===== config.mk =====
export PLATFORM = ihp-sg13g2
export DESIGN_NAME = multi_cycle_control_unit
export DESIGN_NICKNAME = d
export VERILOG_FILES = /design/src/rtl/multi_cycle_control_unit_pkg.sv /design/src/rtl/multi_cycle_control_unit_mem_wait_counter.sv /design/src/rtl/multi_cycle_control_unit.sv
export SDC_FILE = /design/constraint.sdc
export NUM_CORES = 1
export LEC_CHECK = 0
export BUFFER_PORTS_ARGS = -buffer_cell sg13g2_buf_4
export CAP_MARGIN = 40
export CELL_PAD_IN_SITES_DETAIL_PLACEMENT = 0
export CELL_PAD_IN_SITES_GLOBAL_PLACEMENT = 1
export CORE_AREA = 20 20 83 86
export DETAILED_ROUTE_END_ITERATION = 8
export DIE_AREA = 0 0 103 106
export GPL_TIMING_DRIVEN = 0
export PLACE_DENSITY_LB_ADDON = 0.1
export SLEW_MARGIN = 20
export SYNTH_ARGS = -nofsm -noshare
export SYNTH_HDL_FRONTEND = slang
export SYNTH_HIERARCHICAL = 1
export SYNTH_SLANG_ARGS = --single-unit

===== constraint.sdc =====
create_clock -name clk -period 0.8 [get_ports clk]
set_input_delay 0.04 -clock clk [delete_from_list [all_inputs] [get_ports clk]]
set_output_delay 0.04 -clock clk [all_outputs]
set_load 0.01 [all_outputs]

===== src/rtl/multi_cycle_control_unit_pkg.sv =====
// rtl/multi_cycle_control_unit_pkg.sv - opcodes, FSM states and datapath select encodings
package multi_cycle_control_unit_pkg;

    localparam logic [6:0] OP_ARITHMETIC     = 7'b0110011;
    localparam logic [6:0] OP_ARITHMETIC_IMM = 7'b0010011;
    localparam logic [6:0] OP_LOAD           = 7'b0000011;
    localparam logic [6:0] OP_STORE          = 7'b0100011;
    localparam logic [6:0] OP_BRANCH         = 7'b1100011;
    localparam logic [6:0] OP_JAL            = 7'b1101111;
    localparam logic [6:0] OP_JALR           = 7'b1100111;
    localparam logic [6:0] OP_ECALL          = 7'b1110011;

    typedef enum logic [2:0] {
        S_IF   = 3'd0,
        S_ID   = 3'd1,
        S_EX   = 3'd2,
        S_MEM  = 3'd3,
        S_WB   = 3'd4,
        S_HALT = 3'd5
    } state_e;

    localparam logic [1:0] ALU_ADD    = 2'd0;
    localparam logic [1:0] ALU_FUNCT  = 2'd1;
    localparam logic [1:0] ALU_BRANCH = 2'd2;

    localparam logic [1:0] PCS_PC4    = 2'd0;
    localparam logic [1:0] PCS_ALUOUT = 2'd1;
    localparam logic [1:0] PCS_ALU    = 2'd2;

    localparam logic [1:0] SRCB_RS2   = 2'd0;
    localparam logic [1:0] SRCB_IMM   = 2'd1;
    localparam logic [1:0] SRCB_FOUR  = 2'd2;

endpackage


===== src/rtl/multi_cycle_control_unit_mem_wait_counter.sv =====
// rtl/multi_cycle_control_unit_mem_wait_counter.sv - memory access wait counter shared by IF and MEM
module mem_wait_counter #(
    parameter int MEM_LATENCY = 1,
    parameter int CNT_W       = $clog2(MEM_LATENCY + 1)
) (
    input  logic clk,
    input  logic reset,
    input  logic en,
    input  logic clear,
    output logic last
);

    logic [CNT_W-1:0] cnt_q;
    logic [CNT_W-1:0] cnt_d;

    // clear wins so the exit cycle of an access always leaves the counter at 0
    always_comb begin
        cnt_d = cnt_q;
        if (clear) begin
            cnt_d = '0;
        end else if (en) begin
            cnt_d = cnt_q + CNT_W'(1);
        end
    end

    always_ff @(posedge clk or posedge reset) begin
        if (reset) begin
            cnt_q <= '0;
        end else begin
            cnt_q <= cnt_d;
        end
    end

    assign last = (cnt_q == CNT_W'(MEM_LATENCY - 1));

endmodule


===== src/rtl/multi_cycle_control_unit.sv =====
// rtl/multi_cycle_control_unit.sv - multi-cycle RV32I control FSM (IF/ID/EX/MEM/WB/HALT)
module multi_cycle_control_unit
    import multi_cycle_control_unit_pkg::*;
#(
    parameter int MEM_LATENCY = 1,
    parameter int CNT_W       = $clog2(MEM_LATENCY + 1)
) (
    input  logic       clk,
    input  logic       reset,
    input  logic [6:0] opcode,
    input  logic       bcond,
    input  logic       halt_cond,
    output logic       pc_write,
    output logic       i_or_d,
    output logic       mem_read,
    output logic       mem_write,
    output logic       ir_write,
    output logic       mem_to_reg,
    output logic       reg_write,
    output logic       pc_to_reg,
    output logic       alu_src_a,
    output logic [1:0] alu_src_b,
    output logic [1:0] alu_op,
    output logic [1:0] pc_source,
    output logic       is_ecall,
    output logic       is_halted
);

    state_e state_q;
    state_e state_d;
    logic   cnt_en;
    logic   cnt_clr;
    logic   cnt_last;

    mem_wait_counter #(
        .MEM_LATENCY(MEM_LATENCY),
        .CNT_W      (CNT_W)
    ) u_wait (
        .clk  (clk),
        .reset(reset),
        .en   (cnt_en),
        .clear(cnt_clr),
        .last (cnt_last)
    );

    always_ff @(posedge clk or posedge reset) begin
        if (reset) begin
            state_q <= S_IF;
        end else begin
            state_q <= state_d;
        end
    end

    always_comb begin
        state_d    = state_q;
        cnt_en     = 1'b0;
        cnt_clr    = 1'b0;
        pc_write   = 1'b0;
        i_or_d     = 1'b0;
        mem_read   = 1'b0;
        mem_write  = 1'b0;
        ir_write   = 1'b0;
        mem_to_reg = 1'b0;
        reg_write  = 1'b0;
        pc_to_reg  = 1'b0;
        alu_src_a  = 1'b0;
        alu_src_b  = SRCB_RS2;
        alu_op     = ALU_ADD;
        pc_source  = PCS_PC4;
        is_ecall   = 1'b0;
        is_halted  = 1'b0;

        case (state_q)
            S_IF: begin
                mem_read = 1'b1;
                cnt_en   = 1'b1;
                if (cnt_last) begin
                    ir_write = 1'b1;
                    cnt_clr  = 1'b1;
                    state_d  = S_ID;
                end
            end

            S_ID: begin
                // branch/JAL target PC+imm is parked in ALUOut for EX
                alu_src_b = SRCB_IMM;
                is_ecall  = (opcode == OP_ECALL);
                state_d   = S_EX;
            end

            S_EX: begin
                case (opcode)
                    OP_ARITHMETIC: begin
                        alu_src_a = 1'b1;
                        alu_op    = ALU_FUNCT;
                        state_d   = S_WB;
                    end
                    OP_ARITHMETIC_IMM: begin
                        alu_src_a = 1'b1;
                        alu_src_b = SRCB_IMM;
                        alu_op    = ALU_FUNCT;
                        state_d   = S_WB;
                    end
                    OP_LOAD, OP_STORE: begin
                        alu_src_a = 1'b1;
                        alu_src_b = SRCB_IMM;
                        state_d   = S_MEM;
                    end
                    OP_BRANCH: begin
                        alu_src_a = 1'b1;
                        alu_op    = ALU_BRANCH;
                        pc_write  = 1'b1;
                        pc_source = bcond ? PCS_ALUOUT : PCS_PC4;
                        state_d   = S_IF;
                    end
                    OP_JAL: begin
                        reg_write = 1'b1;
                        pc_to_reg = 1'b1;
                        pc_write  = 1'b1;
                        pc_source = PCS_ALUOUT;
                        state_d   = S_IF;
                    end
                    OP_JALR: begin
                        alu_src_a = 1'b1;
                        alu_src_b = SRCB_IMM;
                        reg_write = 1'b1;
                        pc_to_reg = 1'b1;
                        pc_write  = 1'b1;
                        pc_source = PCS_ALU;
                        state_d   = S_IF;
                    end
                    OP_ECALL: begin
                        is_ecall = 1'b1;
                        if (halt_cond) begin
                            state_d = S_HALT;
                        end else begin
                            pc_write = 1'b1;
                            state_d  = S_IF;
                        end
                    end
                    default: begin
                        pc_write = 1'b1;
                        state_d  = S_IF;
                    end
                endcase
            end

            S_MEM: begin
                i_or_d    = 1'b1;
                mem_read  = (opcode == OP_LOAD);
                mem_write = (opcode == OP_STORE);
                cnt_en    = 1'b1;
                if (cnt_last) begin
                    cnt_clr = 1'b1;
                    if (opcode == OP_LOAD) begin
                        state_d = S_WB;
                    end else begin
                        pc_write = 1'b1;
                        state_d  = S_IF;
                    end
                end
            end

            S_WB: begin
                reg_write  = 1'b1;
                pc_write   = 1'b1;
                mem_to_reg = (opcode == OP_LOAD);
                state_d    = S_IF;
            end

            S_HALT: begin
                is_halted = 1'b1;
            end

            default: begin
                state_d = S_IF;
            end
        endcase
    end

endmodule


==> metrics.md, run 1 <==
| Metric | Value |
|---|---|
| Most frequent cells in the layout | buf_4, buf_1, buf_8 |
| Slowest Stage Delay on Critical Path | 0.19 ns |
| Ordered list of cells on the worst path | buf_8 -> nand2b_2 -> buf_2 -> a21oi_1 -> a21oi_1 -> o21ai_1 -> buf_4 |
| CP arrival | 1.00 ns |
| DR iter-0 viols | 27 |
| Bufs on Longest Clock Path | 2 |
| RSZ-0062 raised after global routing | yes |
| Reg2Reg Setup Slack | -0.21 ns |
| # DRC | 0 |
| First-pass GRT wire length | approximately 4700 um |
| Antenna violations before repair | 0 |
| Worst r2r dst | u_wait/cnt_q$_DFFE_PP0P_ |
| Critical-path maximum fanout | 4 |
| Crit path launch type | flip-flop |
| Finished Core Util | 47.2% |
| Vert. Die Dim | 106 um |
| Area leader, netlist | dfrbpq_1 |
| Initial core utilization | 23.8% |
| Slew HR | 89.8% |
| Total wire length | 3130 um |
| Syn Inst Count | 80 |
| Synth top area share | 21.8% |
| CTS Hold Bufs | 0 |
| Hold WS | 0.105 ns |
| Total core area | 3770 um^2 |
| CP required | between 0.7 and 0.8 ns |
| Count of different cell masters after synthesis | 23 |
| Final Hold Vio Count | 0 |
| Tap cell count | 0 |
| Min Tclk post-route | 1.04 ns |
| Reg2Reg Depth | 8 |
| HP Class | in2async |
| Critical Path Start | state_q[0]$_DFFE_PP0P_ |
| Worst Path Buf+Inv | 3 |
| Wire per inst | about 23 um |
| Antenna Violating Nets Remaining | 0 |
| Most common cell after layout, fill and taps aside | buf_4 |
| Period utilization | 131% |
| Critical Path End | alu_src_b[0] |
| Layout cell share with drive strength beyond 1 | a little under half |
| Peak VDD IR | 7.19 mV |
| N_diodes | 0 |
| DIE AREA | 10,900 um^2 |
| Crit path kind | reg2out |
| Pins Over Slew Limit | 0 |
| Actual slew at the worst max-slew pin | 0.256 ns |
| Pwr Total | approximately 1.7 mW |
| CTS Buf Count | 3 |
| DP HPWL | 2250 um |
| Failing checks | setup timing |
| DRT Pass-1 Iters | 4 |
| Post-synthesis sequential area ratio | 21.8% |
| Largest net degree at the start of global routing | 9 |
| Die W | 103 um |
| Worst path depth | 7 |
| Mapped Area | 898 um^2 |
| Leak pwr | 139 nW |
| Clk Tree Root Cell | buf_2 |
| Vias | just over 700 |
| Via/cell ratio | roughly 5.4 |
| Max Clk Rate | 957 MHz |
| Avg Inst Size Synth | ~11 um^2 |
| H-tree depth | 1 |
| PD cells | 977 nW/um^2 |
| DP Area | about 1300 um^2 |
| Synth area leaders | dfrbpq_1, nand3_1, o21ai_1 |
| Final setup violation count | 18 |
| Synthesized Nets | 91 |
| CTS sink cnt | 4 |
| CP Capture Type | output port |
| Max cap viols | 0 |
| Worst reg2reg startpoint | state_q[0]$_DFFE_PP0P_ |
| GRT overflow | 0 |
| Most frequent CP cell | a21oi_1 |
| Synth Warn # | 4 |
| Fill cell count | 253 |
| Top delay family on crit path | buffers and inverters |
| CP max stage cell | dfrbpq_2 |
| Clk Latency, worst-skew pair | 0.14 ns |
| Synth-to-Final Area Change | 98.4% |
| Setup WS post-layout | -0.245 ns |
| Vias in the first global route | 732 |
| Global-route usage over all layers | 3.89% |
| # IOs | 28 |
| Clock slew at reported path FFs | approximately 0.03 ns |
| Max Clock Skew | 0.00127 ns |
| I/O Buffers | 26 |
| Final Cell Area | ~1800 um^2 |
| GPL Wtd Cong | 0.499 |
| TritonCTS clock tree | built |
| Row cnt | 16 |
| Outcome | finished with violations |
| Synth Register Bits | 4 |
| Max-fanout violation count | 0 |
| Final nets | 147 |
-- cells by family after synthesis --
logic type      count (synthesis)  synth area share [%]
buf+inv                        12                  9.70
flops                           4                  21.8
other cells                     1                 0.808
simple gates                   51                  54.6
compound gates                 11                  11.5
xor+xnor                        1                  1.62
-- where the power goes --
group	total, mW	switching [mW]	internal [mW]
clock network	0.123	0.0503	0.0731
registers	0.430	0.0401	0.390
logic	1.19	0.500	0.687
-- registers in the layout, summed over array words and instances, names as in the netlist --
| register | flops |
|---|---|
| state_q | 3 |
| u_wait/cnt_q | 1 |
-- final cells by class --
class / count / area (um^2) / area share [%]
plain buffers: 2 / 30.8 / 1.73
multi-input cells: 63 / 684 / 38.4
tie cells: 1 / 7.26 / 0.407
flip-flops and latches: 4 / 201 / 11.3
inverters: 9 / 54.4 / 3.05
repair buffers: 52 / 777 / 43.6
clock buffers: 3 / 27.2 / 1.53
-- per-layer routing --
metal | global-route usage [%] | routed length (um) | vias to the layer above | part of all wire (%)
Metal1 | - | - | 381 | -
Metal4 | 0 | 6 | 0 | 0.19
Metal3 | 6.52 | 1440 | 6 | 46
Metal5 | 0 | 0 | - | 0
Metal2 | 9.47 | 1690 | 331 | 54
-- stage by stage --
stage	TNS [ns]	instances	setup WS, ns
after CTS	-2.75	125	-0.256
after floorplan	0	80	0.000263
final	-2.80	134	-0.245
after global placement	-1.43	106	-0.157
after detailed placement	-3.02	109	-0.298
after global routing	-3.91	134	-0.298
-- how the worst min path moves through the flow --
stage | startpoint | endpoint | depth (start not counted)
after global placement | reset | u_wait/cnt_q$_DFFE_PP0P_ | 2
final | reset | u_wait/cnt_q$_DFFE_PP0P_ | 2
after detailed placement | reset | u_wait/cnt_q$_DFFE_PP0P_ | 2
after floorplan | opcode[4] | alu_op[0] | 1
after global routing | reset | u_wait/cnt_q$_DFFE_PP0P_ | 2
after CTS | reset | u_wait/cnt_q$_DFFE_PP0P_ | 2
-- worst reg2reg max path, stage by stage (launching register included) --
cell      delay (ns)
dfrbpq_2        0.19
buf_8           0.07
buf_1           0.08
buf_8           0.08
nor2b_2         0.09
buf_1           0.08
nor3_2          0.14
xnor2_1         0.12
nor2_1          0.05
-- synthesized netlist by cell type --
| library cell | count |
|---|---|
| nand2_1 | 6 |
| o21ai_1 | 6 |
| tielo | 1 |
| buf_8 | 1 |
| nand3_1 | 7 |
| and3_1 | 2 |
| or2_1 | 3 |
| nor2_1 | 7 |
| dfrbpq_1 | 4 |
| nand2b_2 | 2 |
| a21oi_1 | 3 |
| nor2b_1 | 3 |
| xnor2_1 | 1 |
| nor4_2 | 1 |
| and2_1 | 5 |
| nand3b_1 | 1 |
| or4_1 | 2 |
| nor3_1 | 5 |
| buf_1 | 2 |
| nor4_1 | 3 |
| inv_1 | 9 |
| nand2b_1 | 4 |
| a22oi_1 | 2 |
-- timing repair --
action | in CTS | in global routing
setup endpoints to repair | 19 | 20
pin swaps | 7 | 15
setup buffers | 14 | 10
resized for setup | 23 | 25
Note: power is estimated with default switching activity, not from simulation.
==> run 2, diff against run 1 <==
CTS_BUF_LIST = sg13g2_buf_4 sg13g2_buf_8   (was unset)
==> metrics.md, run 2 (same netlist as run 1, synthesis figures left out) <==
| Metric | Value |
|---|---|
| Outcome | finished with violations |
| Failing checks | setup timing |
| CTS Buf Count | 3 (unchanged) |
| N_diodes | 0 (unchanged) |
| Final Hold Vio Count | 0 (unchanged) |
| Leak pwr | 138 nW (-0.57%) |
| Most flops, register | state_q |
| DP HPWL | 2250 um (unchanged) |
| Pins Over Slew Limit | 0 (unchanged) |
| Die W | 103 um (unchanged) |
| CP arrival | 1.03 ns (+0.03 ns) |
| # DRC | 0 (unchanged) |
| Crit path launch type | flip-flop |
| Max cap viols | 0 (unchanged) |
| Tap cell count | 0 (unchanged) |
| Clock slew at reported path FFs | 0.03 ns (about the same) |
| Initial core utilization | 23.8% (unchanged) |
| Global-route usage over all layers | 3.89% (unchanged) |
| Largest net degree at the start of global routing | 9 (unchanged) |
| Vias in the first global route | 738 (+0.82%) |
| Routed length on Metal2 | 1700 um (+0.65%) |
| First-pass GRT wire length | 4730 um (+0.47%) |
| Antenna Violating Nets Remaining | 0 (unchanged) |
| H-tree depth | 1 (unchanged) |
| DRT Pass-1 Iters | 4 (unchanged) |
| Min Tclk post-route | 1.07 ns (+0.0251 ns) |
| I/O Buffers | 26 (unchanged) |
| Final nets | 148 (+0.68%) |
| Hold WS | 0.0876 ns (-0.0176 ns) |
| Peak VDD IR | 7.21 mV (+0.23%) |
| Post-route setup TNS | -3.12 ns (-0.313 ns) |
| Top Layer Used | Metal4 |
| Slew HR | 89.6% (-0.16 points) |
| Max Clock Skew | 0.000482 ns (-0.000787 ns) |
| Critical-path maximum fanout | 4 (unchanged) |
| Clk Tree Root Cell | buf_4 |
| Metal4 WL | 5 um (-17%) |
| Period utilization | 134% (+3.1 points) |
| Max FFs per register | 3 (unchanged) |
| Bufs on Longest Clock Path | 2 (unchanged) |
| # IOs | 28 (unchanged) |
| RSZ-0062 raised after global routing | yes |
| Max Clk Rate | 935 MHz (-2.3%) |
| DR iter-0 viols | 23 (-15%) |
| Antenna violations before repair | 0 (unchanged) |
| Final setup violation count | 19 (+1) |
| Crit path kind | reg2out |
| CP required | 0.76 ns (about the same) |
| Via/cell ratio | 5.30 (-1.0%) |
| Total wire length | 3140 um (+0.22%) |
| CTS sink cnt | 4 (unchanged) |
| Metal3 routed WL | 1440 um (-0.35%) |
| TritonCTS clock tree | built |
| GPL Wtd Cong | 0.499 (unchanged) |
| Largest registers | state_q: 3 flops, u_wait/cnt_q: 1 flops |
| GRT overflow | 0 (unchanged) |
| Layout cell share with drive strength beyond 1 | 47.4% (+0.39 points) |
| PD cells | 1020 nW/um^2 (+4.5%) |
| Row cnt | 16 (unchanged) |
| Most common cell after layout, fill and taps aside | buf_4 |
| CTS Hold Bufs | 0 (unchanged) |
| CP Capture Type | output port |
| Vert. Die Dim | 106 um (unchanged) |
| Max-fanout violation count | 0 (unchanged) |
| Vias | 716 (-0.28%) |
| Wire per inst | 23.3 um (-0.52%) |
| Clk Latency, worst-skew pair | 0.15 ns (about the same) |
| Most frequent cells in the layout | buf_4, buf_1, buf_8 |
| Synth-to-Final Area Change | 103% |
| Actual slew at the worst max-slew pin | 0.260 ns (+0.00411 ns) |
| HP Class | in2async |
| Total core area | 3770 um^2 (unchanged) |
| Setup WS post-layout | -0.270 ns (-0.0251 ns) |
| DIE AREA | 10,900 um^2 (unchanged) |
==> run 2: layout make-up <==
| type | instances | area [um^2] |
|---|---|---|
| inverters | 9 | 54.4 |
| plain buffers | 2 | 30.8 |
| clock buffers | 3 | 43.5 |
| flip-flops and latches | 4 | 201 |
| repair buffers | 53 | 800 |
| multi-input cells | 63 | 684 |
| fillers | 250 | 1950 |
| tie cells | 1 | 7.26 |
==> run 2: layer usage <==
layer   vias to the layer above  global-route usage (%)
Metal1                      383                       -
Metal2                      327                    9.47
Metal3                        6                    6.52
Metal4                        0                       0
Metal5                        -                       0
==> run 2: path summary, 6_finish.rpt <==
check                                          from                        to  slack [ns]  cells past startpoint
min reg2reg                u_wait/cnt_q$_DFFE_PP0P_  u_wait/cnt_q$_DFFE_PP0P_        0.32                      2
max reg2reg                  state_q[0]$_DFFE_PP0P_  u_wait/cnt_q$_DFFE_PP0P_       -0.21                      8
min in group clk                          opcode[6]    state_q[1]$_DFFE_PP0P_        0.19                      4
max                          state_q[0]$_DFFE_PP0P_              alu_src_b[0]       -0.27                      7
min                                           reset  u_wait/cnt_q$_DFFE_PP0P_        0.09                      2
max in group asynchronous                     reset    state_q[0]$_DFFE_PP0P_        0.65                      2
==> run 2: worst max-delay path, cell delays in order, from the launching register on <==
cell and delay, ns:
dfrbpq_2 0.19, buf_8 0.07, nand2b_2 0.12, buf_2 0.10, a21oi_1 0.07, a21oi_1 0.09, o21ai_1 0.12, buf_4 0.12
==> run 2: report_power, final <==
part | internal (mW) | total, mW | switching [mW]
combinational | 0.727 | 1.23 | 0.506
clock | 0.136 | 0.190 | 0.0537
sequential | 0.391 | 0.436 | 0.0455
==> run 2: metrics by stage <==
step	area, um^2	setup WS (ns)	cells	total power, mW	util (%)
CTS	1550	-0.271	125	1.67	41.0
finish	1820	-0.270	135	1.86	48.3
global placement	1280	-0.157	106	1.21	33.8
floorplan	898	0.000263	80	0.910	-
detailed placement	1300	-0.298	109	1.21	34.4
global route	1820	-0.309	135	1.97	48.3
==> run 2: what timing repair did <==
item                                    4_1_cts  5_1_grt
endpoints found under the setup margin       19       20
pin swaps                                     7       15
setup buffers                                14       11
hold endpoints to repair                      0        0
gates resized for setup                      25       25
==> run 3, diff against run 2 <==
ABC_CLOCK_PERIOD_IN_PS = 800   (was unset)
BUFFER_PORTS_ARGS = unset   (was -buffer_cell sg13g2_buf_4)
DONT_BUFFER_PORTS = 1   (was unset)
==> metrics.md, run 3 (same netlist as run 1, synthesis figures left out) <==
| Metric | Value |
|---|---|
| Largest net degree at the start of global routing | 10 (+1) |
| DIE AREA | 10,900 um^2 (unchanged) |
| Slew HR | 85.6% (-4.0 points) |
| Final Hold Vio Count | 0 (unchanged) |
| H-tree depth | 1 (unchanged) |
| CTS Hold Bufs | 0 (unchanged) |
| Max FFs per register | 3 (unchanged) |
| Vias | 565 (-21%) |
| Max-fanout violation count | 0 (unchanged) |
| RSZ-0062 raised after global routing | yes |
| Synth-to-Final Area Change | 31.9% |
| Fill cell count | 265 (+6.0%) |
| Slowest Stage Delay on Critical Path | 0.22 ns (+0.03 ns) |
| I/O Buffers | 0 (-100%) |
| First-pass GRT wire length | 4170 um (-12%) |
| Failing checks | setup timing |
| Tap cell count | 0 (unchanged) |
| CP max stage cell | or4_1 |
| Crit path launch type | flip-flop |
| Largest registers | state_q: 3 flops, u_wait/cnt_q: 1 flops |
| # DRC | 0 (unchanged) |
| DP HPWL | 2060 um (-8.2%) |
| Layout cell share with drive strength beyond 1 | 33.3% (-14 points) |
| CP arrival | 1.03 ns (about the same) |
| Most frequent cells in the layout | buf_1, inv_1, nand3_1 |
| CP required | 0.76 ns (about the same) |
| Final nets | 109 (-26%) |
| CTS sink cnt | 4 (unchanged) |
| Total core area | 3770 um^2 (unchanged) |
| Vias in the first global route | 607 (-18%) |
| DR iter-0 viols | 19 (-17%) |
| Clk Tree Root Cell | buf_4 |
| Antenna Violating Nets Remaining | 0 (unchanged) |
| CP Capture Type | output port |
| # IOs | 28 (unchanged) |
| GRT overflow | 0 (unchanged) |
| Die W | 103 um (unchanged) |
| Vert. Die Dim | 106 um (unchanged) |
| Antenna violations before repair | 0 (unchanged) |
| Critical-path maximum fanout | 5 (+1) |
| N_diodes | 0 (unchanged) |
| Global-route usage over all layers | 3.57% (-0.32 points) |
| Worst Path Buf+Inv | 2 (-1) |
| Most common cell after layout, fill and taps aside | buf_1 |
| Leak pwr | 167 nW (+20%) |
| CTS Buf Count | 3 (unchanged) |
| Initial core utilization | 23.8% (unchanged) |
| Peak VDD IR | 18.5 mV (+160%) |
| Min Tclk post-route | 1.07 ns (+0.00483 ns) |
| Max Clock Skew | 0.000711 ns (+0.000229 ns) |
| Setup WS post-layout | -0.275 ns (-0.00483 ns) |
| Total wire length | 2660 um (-15%) |
| Period utilization | 134% (+0.60 points) |
| Max Clk Rate | 930 MHz (-0.45%) |
| Crit path kind | reg2out |
| Clk Latency, worst-skew pair | 0.15 ns (about the same) |
| Routed length on Metal2 | 1310 um (-23%) |
| Fin cells | 96 (-29%) |
| Actual slew at the worst max-slew pin | 0.361 ns (+0.101 ns) |
| GPL Wtd Cong | 0.510 (+2.1%) |
| Pwr Total | 1.56 mW (-16%) |
| TritonCTS clock tree | built |
| PD cells | 1320 nW/um^2 (+29%) |
| Final setup violation count | 18 (-1) |
| Bufs on Longest Clock Path | 2 (unchanged) |
| DRT Pass-1 Iters | 4 (unchanged) |
| HP Class | in2async |
| Row cnt | 16 (unchanged) |
| Wire per inst | 27.7 um (+19%) |
| Metal3 routed WL | 1350 um (-6.1%) |
| Most flops, register | state_q |
| Clock slew at reported path FFs | 0.03 ns (about the same) |
| Pins Over Slew Limit | 0 (unchanged) |
| Max cap viols | 0 (unchanged) |
| Metal4 WL | 2 um (-60%) |
| Placed insts | 82 (-25%) |
| Outcome | finished with violations |
| Top delay family on crit path | simple AND/OR/NAND/NOR gates |
| Ordered list of cells on the worst path | buf_8 -> nand2b_2 -> buf_2 -> or4_1 -> o21ai_1 |
| Via/cell ratio | 5.89 (+11%) |
## run 3: cell count changes in the layout (fill, tap and decap cells not counted), moves of 2 or more
cell	previous run	this run
buf_4	22	4
nand2_1	3	5
nand2_2	3	1
buf_8	13	2
inv_1	6	8
inv_2	3	1
buf_1	18	10
## run 3: timing repair
action,4_1_cts,5_1_grt
setup buffers,14,1
gates resized for setup,31,8
endpoints found under the setup margin,17,20
pin swaps,15,12
## run 3: where the power goes
| group | switching (mW) | internal [mW] |
|---|---|---|
| sequential | 0.0337 | 0.390 |
| clock | 0.0514 | 0.136 |
| combinational | 0.453 | 0.499 |
| total | 0.538 | 1.03 |
## run 3: routing by layer
layer	GRT usage (%)	vias up	share of wire [%]
Metal5	0	-	0
Metal4	0	0	0.075
Metal3	5.96	2	51
Metal2	8.74	258	49
Metal1	-	305	-
## run 3: final timing paths
path | start | end | slack [ns] | depth (start not counted)
worst max-delay path | state_q[0]$_DFFE_PP0P_ | pc_source[0] | -0.27 | 5
min in group clk | opcode[4] | state_q[2]$_DFFE_PP0P_ | 0.08 | 3
max in group asynchronous | reset | state_q[0]$_DFFE_PP0P_ | 0.71 | 1
worst min-delay path | reset | u_wait/cnt_q$_DFFE_PP0P_ | 0.02 | 1
worst max register to register | state_q[0]$_DFFE_PP0P_ | state_q[2]$_DFFE_PP0P_ | -0.20 | 8
worst min register to register | u_wait/cnt_q$_DFFE_PP0P_ | u_wait/cnt_q$_DFFE_PP0P_ | 0.32 | 2
## run 3: per-stage QoR
step | setup TNS (ns) | cell area (um^2) | hold WS [ns] | setup slack, ns | utilization, %
6_report | -3.01 | 1180 | 0.0206 | -0.275 | 31.4
5_1_grt | -4.27 | 1180 | 0.0130 | -0.339 | 31.4
4_1_cts | -3.69 | 1190 | 0.0193 | -0.321 | 31.5
3_5_place_dp | -2.82 | 913 | 0.177 | -0.313 | 24.2
3_3_place_gp | -1.23 | 898 | 0.175 | -0.159 | 23.8
2_1_floorplan | 0 | 898 | 0.155 | 0.000263 | -
## run 3: worst reg2reg max path: cells and delay by family (launching register included)
kind | cells | stage delay (ns)
compound gates | 2 | 0.18
buf+inv | 4 | 0.33
flops | 1 | 0.19
simple gates | 2 | 0.15
## run 3: cell type report
cell class	count	area [um^2]	share of cell area, %
plain buffers	2	14.5	1.23
clock buffers	3	43.5	3.68
inverters	9	50.8	4.29
multi-input cells	63	684	57.7
flip-flops and latches	4	201	17.0
tie cells	1	7.26	0.613
repair buffers	14	183	15.5
